$ cat src/rtl/loader_pkg.sv
// -----------------------------------------------------------------------------
// loader_pkg
//   Shared types and defaults for the program loader block.
//   - state_e : loader sequencing states (IDLE / LOAD / RUN / DONE)
//   - D_DEF   : default program-counter / instruction-address width
//   - IW_DEF  : default machine-code word width
//   - CW_DEF  : default run-cycle counter width
// -----------------------------------------------------------------------------
package loader_pkg;

  typedef enum logic [1:0] {
    ST_IDLE = 2'd0,
    ST_LOAD = 2'd1,
    ST_RUN  = 2'd2,
    ST_DONE = 2'd3
  } state_e;

  localparam int D_DEF  = 12;
  localparam int IW_DEF = 9;
  localparam int CW_DEF = 16;

endpackage

$ cat src/rtl/sat_counter.sv
// -----------------------------------------------------------------------------
// sat_counter
//   Up-counter that sticks at its all-ones value instead of wrapping.
//   Ports:
//     clk   : rising-edge clock
//     rst_n : asynchronous active-low reset, clears the count
//     clr   : synchronous clear (wins over en)
//     en    : count one step this cycle
//     cnt   : current count value
// -----------------------------------------------------------------------------
module sat_counter #(
  parameter int W = 16
) (
  input  logic         clk,
  input  logic         rst_n,
  input  logic         clr,
  input  logic         en,
  output logic [W-1:0] cnt
);

  localparam logic [W-1:0] CNT_MAX = {W{1'b1}};
  localparam logic [W-1:0] CNT_ONE = {{(W-1){1'b0}}, 1'b1};

  logic [W-1:0] cnt_q;
  logic [W-1:0] cnt_d;

  always_comb begin
    cnt_d = cnt_q;
    if (clr) begin
      cnt_d = '0;
    end else if (en && (cnt_q != CNT_MAX)) begin
      cnt_d = cnt_q + CNT_ONE;
    end
  end

  always_ff @(posedge clk or negedge rst_n) begin
    if (!rst_n) begin
      cnt_q <= '0;
    end else begin
      cnt_q <= cnt_d;
    end
  end

  assign cnt = cnt_q;

endmodule

$ cat src/rtl/prog_loader.sv
// -----------------------------------------------------------------------------
// prog_loader
//   Streams a host program into instruction memory, then releases the CPU
//   core and waits for it to finish, handshaking with the host via req/ack.
//
//   Optional feature macro: PROG_LOADER_CYCLE_CNT_EN
//     defined   -> cycle_cnt counts RUN cycles (saturating sat_counter)
//     undefined -> counter logic absent, cycle_cnt tied to 0
//
//   Ports:
//     clk        : rising-edge clock
//     reset      : asynchronous active-low reset
//     req        : host run request (level, four-phase with ack)
//     in_valid   : host instruction word valid
//     in_data    : host instruction word
//     in_last    : final program word marker (qualified by in_valid)
//     in_ready   : loader accepts a word this cycle
//     wr_en      : instruction-memory write strobe
//     wr_addr    : instruction-memory write address
//     wr_data    : instruction-memory write data
//     core_reset : holds the CPU core in reset while high
//     done_in    : CPU reached its terminal address
//     ack        : run complete, to host
//     cycle_cnt  : clock cycles spent running
//     load_err   : program overflowed instruction memory
// -----------------------------------------------------------------------------
module prog_loader
  import loader_pkg::*;
#(
  parameter int D  = D_DEF,
  parameter int IW = IW_DEF,
  parameter int CW = CW_DEF
) (
  input  logic          clk,
  input  logic          reset,
  input  logic          req,
  input  logic          in_valid,
  input  logic [IW-1:0] in_data,
  input  logic          in_last,
  output logic          in_ready,
  output logic          wr_en,
  output logic [D-1:0]  wr_addr,
  output logic [IW-1:0] wr_data,
  output logic          core_reset,
  input  logic          done_in,
  output logic          ack,
  output logic [CW-1:0] cycle_cnt,
  output logic          load_err
);

  localparam logic [D-1:0] ADDR_TOP = {D{1'b1}};
  localparam logic [D-1:0] ADDR_ONE = {{(D-1){1'b0}}, 1'b1};

  state_e       state_q, state_d;
  logic [D-1:0] addr_q, addr_d;
  logic         load_err_q, load_err_d;
  logic         at_top;
  logic         cnt_clr;
  logic         cnt_en;

  assign at_top = (addr_q == ADDR_TOP);

  always_comb begin
    state_d    = state_q;
    addr_d     = addr_q;
    load_err_d = load_err_q;
    cnt_clr    = 1'b0;
    cnt_en     = 1'b0;
    in_ready   = 1'b0;
    core_reset = 1'b1;
    ack        = 1'b0;

    unique case (state_q)
      ST_IDLE: begin
        if (req) begin
          state_d    = ST_LOAD;
          addr_d     = '0;
          load_err_d = 1'b0;
          cnt_clr    = 1'b1;
        end
      end

      ST_LOAD: begin
        // A falling req withdraws readiness so an abort cycle never
        // writes memory or moves the address counter.
        in_ready = req;
        if (!req) begin
          state_d = ST_IDLE;
        end else if (in_valid) begin
          if (in_last) begin
            state_d = ST_RUN;
          end else if (at_top) begin
            state_d    = ST_IDLE;
            load_err_d = 1'b1;
          end
          // The counter parks at the top address rather than wrapping.
          if (!at_top) begin
            addr_d = addr_q + ADDR_ONE;
          end
        end
      end

      ST_RUN: begin
        core_reset = 1'b0;
        // Abort outranks done_in; neither the abort nor the done cycle counts.
        if (!req) begin
          state_d = ST_IDLE;
        end else if (done_in) begin
          state_d = ST_DONE;
        end else begin
          cnt_en = 1'b1;
        end
      end

      ST_DONE: begin
        ack = 1'b1;
        if (!req) begin
          state_d = ST_IDLE;
        end
      end

      default: begin
        state_d = ST_IDLE;
      end
    endcase
  end

  always_ff @(posedge clk or negedge reset) begin
    if (!reset) begin
      state_q    <= ST_IDLE;
      addr_q     <= '0;
      load_err_q <= 1'b0;
    end else begin
      state_q    <= state_d;
      addr_q     <= addr_d;
      load_err_q <= load_err_d;
    end
  end

  // Memory write port is a zero-latency view of the accepted host word.
  assign wr_en    = in_ready & in_valid;
  assign wr_addr  = addr_q;
  assign wr_data  = in_data;
  assign load_err = load_err_q;

`ifdef PROG_LOADER_CYCLE_CNT_EN
  sat_counter #(
    .W (CW)
  ) u_cycle_cnt (
    .clk   (clk),
    .rst_n (reset),
    .clr   (cnt_clr),
    .en    (cnt_en),
    .cnt   (cycle_cnt)
  );
`else
  logic unused_cnt_ctrl;
  assign unused_cnt_ctrl = cnt_clr ^ cnt_en;
  assign cycle_cnt       = '0;
`endif

endmodule

$ cat config.mk
export PLATFORM = ihp-sg13g2
export DESIGN_NAME = prog_loader
export DESIGN_NICKNAME = d
export VERILOG_FILES = /design/src/rtl/loader_pkg.sv /design/src/rtl/sat_counter.sv /design/src/rtl/prog_loader.sv
export SDC_FILE = /design/constraint.sdc
export NUM_CORES = 1
export LEC_CHECK = 0
export BUFFER_PORTS_ARGS = -buffer_cell sg13g2_buf_2
export CORE_UTILIZATION = 35
export CTS_BUF_LIST = sg13g2_buf_4
export CTS_CLUSTER_SIZE = 8
export DETAILED_ROUTE_END_ITERATION = 12
export PLACE_DENSITY = 0.72
export SYNTH_ARGS = -nofsm -noshare
export SYNTH_HDL_FRONTEND = slang
export SYNTH_SLANG_ARGS = --single-unit
$ cat constraint.sdc
create_clock -name clk -period 1.65 [get_ports clk]
set_clock_uncertainty 0.15 [all_clocks]
set_input_delay 0.33 -clock clk [delete_from_list [all_inputs] [get_ports clk]]
set_output_delay 0.33 -clock clk [all_outputs]
set_load 0.1 [all_outputs]
==> results of run 1 <==
## worst min-delay path by stage
stage	from	to	slack (ps)
2_1_floorplan	state_q[1]$_DFFE_PN0P_	state_q[0]$_DFFE_PN0P_	190
3_3_place_gp	wr_addr[9]$_DFFE_PN0P_	wr_addr[9]$_DFFE_PN0P_	140
3_5_place_dp	wr_addr[6]$_DFFE_PN0P_	wr_addr[6]$_DFFE_PN0P_	150
4_1_cts	wr_addr[6]$_DFFE_PN0P_	wr_addr[6]$_DFFE_PN0P_	160
5_1_grt	req	state_q[1]$_DFFE_PN0P_	170
6_report	wr_addr[6]$_DFFE_PN0P_	wr_addr[6]$_DFFE_PN0P_	160
## synth_stat cells, types with 3 or more instances
cell       n
nor2_1     5
nand2b_1   4
a21oi_1    6
inv_1     14
nor3_1    10
dfrbpq_1  15
nand4_1    3
buf_1     25
a21o_1     5
nand3_1    5
nand2_1    7
a22oi_1    5
o21ai_1    5
## flip-flops by register name, indices dropped and copies added, names as in the netlist
signal and count:
load_err 1, wr_addr 12, state_q 2
## cells by family after synthesis
logic type,after synthesis
compound gates,24
xor+xnor,2
buf+inv,40
flops,15
mux,1
other cells,1
simple gates,46
## power by group through the flow
stage	clock [mW]	sequential, mW	combinational [mW]
3_3_place_gp	0	0.560	0.270
2_1_floorplan	0	0.651	0.180
6_report	0.203	0.556	0.274
3_5_place_dp	0	0.561	0.272
5_1_grt	0.227	0.559	0.287
4_1_cts	0.207	0.556	0.273
## layer usage
| metal | wire length [um] | vias to the layer above | share of wire | GRT usage |
|---|---|---|---|---|
| Metal1 | - | 457 | - | - |
| Metal2 | 1810 | 404 | 0.51 | 0.121 |
| Metal3 | 1630 | 25 | 0.46 | 0.0722 |
| Metal4 | 115 | 0 | 0.032 | 0.000440 |
| Metal5 | 0 | - | 0 | 0 |
## worst min-delay path, cell delays in order (launching register included)
cell and delay (ps):
dfrbpq_1 190, inv_1 40, a22oi_1 40
## layout make-up
class | count | share of cell area
clock inverters | 1 | 0.00274
tie cells | 16 | 0.0585
inverters | 14 | 0.0384
repair buffers | 27 | 0.119
multi-input cells | 73 | 0.375
flip-flops and latches | 15 | 0.370
clock buffers | 5 | 0.0366
==> impl_metrics.json, run 1 <==
{
  "cts_tree": "built",
  "insertion_delay_ps": 190,
  "path_depth": 3,
  "reg2reg_from": "wr_addr[2]$_DFFE_PN0P_",
  "crit_end": "in_ready",
  "worstSetupPathType": "flip-flop to primary output",
  "clkPwrFrac": 0.196,
  "syn_to_final_growth_pct": 13.3,
  "cts-resized-gates": 0,
  "place.gp.congestion": 0.535,
  "dp_hpwl_mm": 2.83,
  "antenna_left": 0,
  "path_buf_inv": 1,
  "hold_viol_final": 0,
  "power_frac_seq": 0.539,
  "slew_viol_final": 0,
  "fin_crit_sh": 0.926,
  "hold_slack_ps": 156,
  "total_power_mw": 1.03,
  "relSlewSlack": 0.889,
  "finalCriticalPeriod_ps": 1530,
  "mostFrequentLayoutCells": "buf_2, tielo, inv_1, dfrbpq_1, nor3_1",
  "vias": 886,
  "drive_gt1_frac": 0.205,
  "synth_compound_area_frac": 0.149,
  "multiInputGateArea_sq_um": 744,
  "synth_area_leaders": "dfrbpq_1, buf_1, nor3_1, inv_1, a21o_1",
  "regToRegSetupSlack_ps": 200,
  "dpl_cell_area_sq_mm": 0.00191,
  "peakVddDrop_uv": 4070,
  "die_h_um": 106,
  "synth-simple-area-share": 0.248,
  "status": "completed",
  "yosys.area.top_type_share": 0.419,
  "arrival_ps": 1050,
  "p_int_mw": 0.688,
  "dieArea_sq_mm": 0.0112,
  "cts_htree_levels": 2,
  "synth_comb_area_leader": "simple AND/OR/NAND/NOR gates",
  "ff2ff_path_depth": 4,
  "grt_overflow": 0,
  "viasPerCell": 5.87,
  "portBuffers": 22,
  "grt_pass1_wl_mm": 5.43,
  "crit_path_end_kind": "primary output",
  "fin_cells": 151,
  "avgSynthCellArea_sq_um": 13.6,
  "comb_power_share": 0.265,
  "worst_slew_pin_slew_ps": 279,
  "holdBufCountCts": 0,
  "initial_utilization": 0.368,
  "setup_slack_ps": 122,
  "max_freq_mhz": 655,
  "wl_mm": 3.55,
  "cp_slowest_cell": "dfrbpq_1",
  "netlist_area_sq_mm": 0.00175,
  "pre_cts_slack_ps": 229,
  "drcViolationCount": 0,
  "grt_pass1_vias": 858,
  "ys_warn_count": 1,
  "place_inst": 145,
  "cts_sinks": 15,
  "antenna_cells": 0,
  "fin_area_sq_mm": 0.00198,
  "yosysTopAreaCell": "dfrbpq_1",
  "drt-initial-drc-count": 85,
  "utilization": 0.416,
  "die_w_um": 106,
  "finalSetupTns_ps": 0,
  "synth_mux_area_frac": 0.0104,
  "rsz0062_at_grt": "no",
  "start_kind": "flip-flop",
  "layout_commonest_cell": "buf_2",
  "post-cts-setup-buffer-count": 0,
  "hp-class": "flip-flop to flip-flop",
  "power.share.switching": 0.333,
  "p_sw_mw": 0.344,
  "r2r-end": "wr_addr[4]$_DFFE_PN0P_",
  "grtUsageTotal": 0.0468,
  "rows": 18,
  "synth_cells": 129,
  "cap_violations": 0,
  "antenna_found_initial": 0,
  "ys.flop_type": "dfrbpq_1",
  "ys_types": 29,
  "coreArea_sq_mm": 0.00477,
  "fin_nets": 167,
  "clk_pin_slew_worst_paths_ps": 40,
  "nWellTaps": 0,
  "cp_top_family": "simple AND/OR/NAND/NOR gates",
  "setup_viol": 0,
  "path_max_fanout": 7,
  "leakagePower_nw": 179,
  "cp-startpoint": "state_q[0]$_DFFE_PN0P_",
  "worstHoldPathCells": 2,
  "seqCellArea_sq_um": 735,
  "synth_xor_area_frac": 0.0166,
  "grt_max_degree": 9,
  "dr.pass1.iters": 4,
  "path_cells": "nor2b_1 -> and2_1 -> buf_2",
  "yosysSeqAreaShare": 0.419,
  "cp.required_ps": 1170,
  "p_per_area_mw_per_mm2": 520,
  "cts.path.max_buffers": 2,
  "fillers": 310,
  "boundaryPins": 57,
  "wl_per_cell_um": 23.5,
  "cts_buffers": 5,
  "drv_fanout": 0,
  "critPathMaxStageDelay_ps": 250,
  "synth-seq-cells": 15,
  "root_buffer": "buf_4"
}
No activity file was read; power rests on OpenSTA's default activity.
==> run 2: changes to the inputs <==
--- a/config.mk
+++ b/config.mk
@@ -6,5 +6,5 @@
 export NUM_CORES = 1
 export LEC_CHECK = 0
-export BUFFER_PORTS_ARGS = -buffer_cell sg13g2_buf_2
+export BUFFER_PORTS_ARGS = -buffer_cell sg13g2_buf_4
 export CORE_UTILIZATION = 35
 export CTS_BUF_LIST = sg13g2_buf_4
@@ -12,4 +12,5 @@
 export DETAILED_ROUTE_END_ITERATION = 12
 export PLACE_DENSITY = 0.72
+export SLEW_MARGIN = 15
 export SYNTH_ARGS = -nofsm -noshare
 export SYNTH_HDL_FRONTEND = slang
==> constraint.sdc (replaced) <==
create_clock -name clk -period 1.65 [get_ports clk]
set_clock_uncertainty 0.15 [all_clocks]
set_input_delay 0.0825 -clock clk [delete_from_list [all_inputs] [get_ports clk]]
set_output_delay 0.0825 -clock clk [all_outputs]
set_load 0.1 [all_outputs]
==> run 2 against run 1 <==
Compared with the run above:
- worst hold slack lost 140 ps
- clock power shrank 2%
- sequential power is essentially flat
- via count grew 0.56%
- count of clock-buffer cells in the layout is the same
- largest power group unchanged
- die area is the same
- fmax grew 1.9%
- critical path depth grew 3
- setup slack gained 29 ps
- final cell count grew 2.0%
- non-clock buffer count grew 3
==> impl_metrics.json, run 2 (same netlist as run 1, synthesis figures left out) <==
{
  "fin_cells": 154,
  "dpl_cell_area_sq_mm": 0.00201,
  "drive_gt1_frac": 0.201,
  "hp-class": "input pin to primary output",
  "multiInputGateArea_sq_um": 744,
  "grtUsageTotal": 0.0494,
  "drcViolationCount": 0,
  "syn_to_final_growth_pct": 23.9,
  "cap_violations": 0,
  "holdBufCountCts": 5,
  "finalCriticalPeriod_ps": 1500,
  "root_buffer": "buf_4",
  "drt-initial-drc-count": 43,
  "worst_slew_pin_slew_ps": 284,
  "grt_max_degree": 9,
  "wl_mm": 3.65,
  "initial_utilization": 0.368,
  "dp_hpwl_mm": 2.84,
  "power_frac_seq": 0.529,
  "cp.required_ps": 1420,
  "drv_fanout": 0,
  "fillers": 293,
  "comb_power_share": 0.282,
  "coreArea_sq_mm": 0.00477,
  "largest_register_ff_count": 12,
  "antenna_cells": 0,
  "cts_sinks": 15,
  "total_power_mw": 1.05,
  "rsz0062_at_grt": "no",
  "finalSetupTns_ps": 0,
  "cts-resized-gates": 0,
  "antenna_left": 0,
  "grt_overflow": 0,
  "grt_pass1_wl_mm": 5.78,
  "start_kind": "input pin",
  "viasPerCell": 5.79,
  "vias": 891,
  "die_w_um": 106,
  "layout_commonest_cell": "buf_4",
  "dieArea_sq_mm": 0.0112,
  "worstSetupPathType": "input pin to primary output",
  "slew_viol_final": 0,
  "dr.pass1.iters": 4,
  "peakVddDrop_uv": 1100,
  "fin_nets": 170,
  "fin_area_sq_mm": 0.00217,
  "status": "completed",
  "hold_viol_final": 0,
  "p_per_area_mw_per_mm2": 484,
  "cts_htree_levels": 2,
  "arrival_ps": 1270,
  "rows": 18,
  "seqCellArea_sq_um": 735,
  "boundaryPins": 57,
  "place_inst": 143,
  "relSlewSlack": 0.887,
  "crit_path_end_kind": "primary output",
  "portBuffers": 22,
  "insertion_delay_ps": 180,
  "power.share.switching": 0.324,
  "grt_pass1_vias": 877,
  "die_h_um": 106,
  "p_int_mw": 0.711,
  "path_max_fanout": 6,
  "fin_crit_sh": 0.908,
  "cts.path.max_buffers": 2,
  "max_freq_mhz": 667,
  "clkPwrFrac": 0.189,
  "nWellTaps": 0,
  "place.gp.congestion": 0.534,
  "setup_viol": 0,
  "leakagePower_nw": 173,
  "antenna_found_initial": 0,
  "wl_per_cell_um": 23.7,
  "post-cts-setup-buffer-count": 0,
  "mostFrequentLayoutCells": "buf_4, tielo, inv_1, dfrbpq_1, nor3_1",
  "p_sw_mw": 0.341,
  "cts_buffers": 5,
  "cts_tree": "built"
}
run 2: changes by cell type in the layout (fill, tap and decap cells not counted), sizes merged:
| cell | previous run | this run |
|---|---|---|
| buf | 32 | 30 |
| dlygate4sd3 | 0 | 5 |
run 2: final cells by class:
| type | instances | share of cell area |
|---|---|---|
| Timing Repair Buffer | 30 | 0.195 |
| Inverter | 14 | 0.0351 |
| Sequential cell | 15 | 0.338 |
| Multi-Input combinational cell | 73 | 0.343 |
| Clock buffer | 5 | 0.0334 |
| Tie cell | 16 | 0.0535 |
| Clock inverter | 1 | 0.00251 |
run 2: layer usage:
metal | share of wire | routed length, um | track usage
Metal2 | 0.54 | 1960 | 0.137
Metal3 | 0.42 | 1540 | 0.0689
Metal4 | 0.041 | 150 | 0.000440
Metal5 | 0 | 0 | 0
run 2: worst max-delay path, stage by stage:
cell           delay (ps)
dlygate4sd3_1         350
buf_4                 100
nor2b_1               160
nand2b_1              180
inv_1                 170
buf_4                 210
run 2: power by group through the flow:
stage / clock (mW) / sequential [mW] / combinational [mW]
5_1_grt: 0.221 / 0.561 / 0.311
3_3_place_gp: 0 / 0.560 / 0.287
6_report: 0.198 / 0.557 / 0.297
2_1_floorplan: 0 / 0.651 / 0.180
3_5_place_dp: 0 / 0.561 / 0.288
4_1_cts: 0.204 / 0.556 / 0.296
run 2: final timing paths:
path / startpoint / endpoint / slack [ps] / cells after the start
worst max-delay path: req / wr_en / 150 / 6
worst min-delay path: in_data[7] / wr_data[7] / 20 / 0
worst max register to register: wr_addr[2]$_DFFE_PN0P_ / wr_addr[4]$_DFFE_PN0P_ / 210 / 4
worst min register to register: wr_addr[11]$_DFFE_PN0P_ / wr_addr[11]$_DFFE_PN0P_ / 160 / 2
max in group asynchronous: reset / wr_addr[5]$_DFFE_PN0P_ / 730 / 3
min in group asynchronous: reset / state_q[1]$_DFFE_PN0P_ / 330 / 2
run 2: metrics by stage:
step | setup slack, ps | hold slack [ps] | utilization
floorplan | 56.5 | 17.1 | -
detailed placement | 242 | 15.4 | 0.422
finish | 151 | 15.1 | 0.455
global route | 46.0 | 15.6 | 0.455
CTS | 137 | 15.4 | 0.455
global placement | 314 | 15.4 | 0.422
==> run 3: changes to the inputs <==
- GPL_TIMING_DRIVEN: not set -> 0
- TNS_END_PERCENT: not set -> 20
==> run 3 against run 2 <==
Compared with the run above:
- sequential power about the same
- global-route usage increased by 0.66 points
- core utilization increased by 6.4 points
- critical path depth unchanged
- register-to-register slack got worse by 40 ps
- first-iteration DRC count increased by 110%
- flip-flop and latch count unchanged
- clock power about the same
- final cell count increased by 22%
- setup slack got worse by 11 ps
- via count increased by 11%
- wire length increased by 15%
- largest power group unchanged
- highest routed layer is now Metal5
==> impl_metrics.json, run 3 (same netlist as run 1, synthesis figures left out) <==
{
  "place.gp.congestion": 0.577,
  "p_per_area_mw_per_mm2": 451,
  "max_freq_mhz": 662,
  "crit_path_end_kind": "primary output",
  "cts_tree": "built",
  "clk_pin_slew_worst_paths_ps": 30,
  "wl_mm": 4.21,
  "hold_slack_ps": 156,
  "hold_viol_final": 0,
  "antenna_left": 0,
  "die_h_um": 106,
  "drcViolationCount": 0,
  "dr.pass1.iters": 4,
  "finalCriticalPeriod_ps": 1510,
  "syn_to_final_growth_pct": 41.3,
  "critPathMaxStageDelay_ps": 350,
  "setup_viol": 0,
  "cts_htree_levels": 2,
  "cp.required_ps": 1420,
  "path_common_cell": "buf_4",
  "mostFrequentLayoutCells": "buf_4, buf_1, tielo, inv_1, dfrbpq_1",
  "arrival_ps": 1280,
  "wl_per_cell_um": 22.4,
  "grt_pass1_wl_mm": 6.59,
  "cts_sinks": 15,
  "cts.path.max_buffers": 2,
  "hp-class": "flip-flop to flip-flop",
  "rows": 18,
  "portBuffers": 31,
  "relSlewSlack": 0.890,
  "layout_commonest_cell": "buf_4",
  "leakagePower_nw": 158,
  "vias": 990,
  "insertion_delay_ps": 180,
  "cap_violations": 0,
  "antenna_found_initial": 0,
  "drv_fanout": 0,
  "slew_viol_final": 0,
  "die_w_um": 106,
  "fin_crit_sh": 0.915,
  "largest_register_ff_count": 12,
  "grtUsageTotal": 0.0559,
  "path_max_fanout": 6,
  "root_buffer": "buf_4",
  "status": "completed",
  "dp_hpwl_mm": 3.37,
  "antenna_cells": 0,
  "cts_buffers": 5,
  "peakVddDrop_uv": 3400,
  "utilization": 0.519,
  "viasPerCell": 5.27,
  "drive_gt1_frac": 0.218,
  "finalSetupTns_ps": 0,
  "fin_nets": 204,
  "grt_pass1_vias": 1024,
  "path_cells": "dlygate4sd3_1 -> buf_4 -> nor2b_1 -> nand2b_1 -> inv_1 -> buf_4",
  "rsz0062_at_grt": "no",
  "dieArea_sq_mm": 0.0112,
  "cp_slowest_cell": "dlygate4sd3_1",
  "cp_top_family": "buffers and inverters",
  "drt-initial-drc-count": 91,
  "worstSetupPathType": "input pin to primary output",
  "coreArea_sq_mm": 0.00477,
  "initial_utilization": 0.368,
  "cts-resized-gates": 0,
  "boundaryPins": 57,
  "worst_slew_pin_slew_ps": 277,
  "path_buf_inv": 4,
  "total_power_mw": 1.12,
  "grt_max_degree": 9,
  "grt_overflow": 0,
  "nWellTaps": 0,
  "start_kind": "input pin"
}
[run 3: changes by cell type in the layout (fill, tap and decap cells not counted), sizes merged]
cell	delta
buf	+35
dlygate4sd3	-1
[run 3: worst paths after layout]
check,end,cells after the start,from,slack [ps]
worst max-delay path,wr_en,6,req,140
worst min-delay path,wr_addr[9]$_DFFE_PN0P_,2,wr_addr[9]$_DFFE_PN0P_,160
worst max register to register,wr_addr[4]$_DFFE_PN0P_,6,wr_addr[0]$_DFFE_PN0P_,170
worst min register to register,wr_addr[9]$_DFFE_PN0P_,2,wr_addr[9]$_DFFE_PN0P_,160
max in group asynchronous,wr_addr[6]$_DFFE_PN0P_,3,reset,890
min in group asynchronous,state_q[0]$_DFFE_PN0P_,2,reset,170
[run 3: per-layer routing]
layer | GRT usage | routed length, um | vias up
Metal5 | 0 | 1 | -
Metal4 | 0 | 102 | 2
Metal3 | 0.0887 | 1980 | 23
Metal2 | 0.141 | 2130 | 434
Metal1 | - | - | 531
[run 3: worst min-delay path: cells and delay by family (launching register included)]
| kind | cells | cell delay [ps] |
|---|---|---|
| AO/OA/AOI/OAI | 1 | 50 |
| flip-flops | 1 | 190 |
| buffers and inverters | 1 | 40 |
[run 3: layout make-up]
class,count,area [sq um]
clock inverter,1,5.44
inverter,14,76.2
fill,272,2290
timing repair buffer,38,537
multi-input combinational,73,744
buffer,26,191
tie,16,116
sequential,15,735
clock buffer,5,72.6
[run 3: power breakdown]
part | switching (mW) | internal (mW)
Combinational | 0.277 | 0.0851
Clock | 0.0844 | 0.113
Sequential | 0.0250 | 0.532
[run 3: stage by stage]
stage               std cells  setup WS, ps  instance area, sq um
finish                    188           140                  2480
global route              188          30.7                  2480
global placement          175           280                  2310
detailed placement        178           212                  2330
floorplan                 144          56.5                  1860
CTS                       188           147                  2480
[run 3: repair_timing]
action / 4_1_cts / 5_1_grt
setup buffers: 0 / 0
endpoints found under the hold margin: 4 / 0
hold buffers: 4 / 0
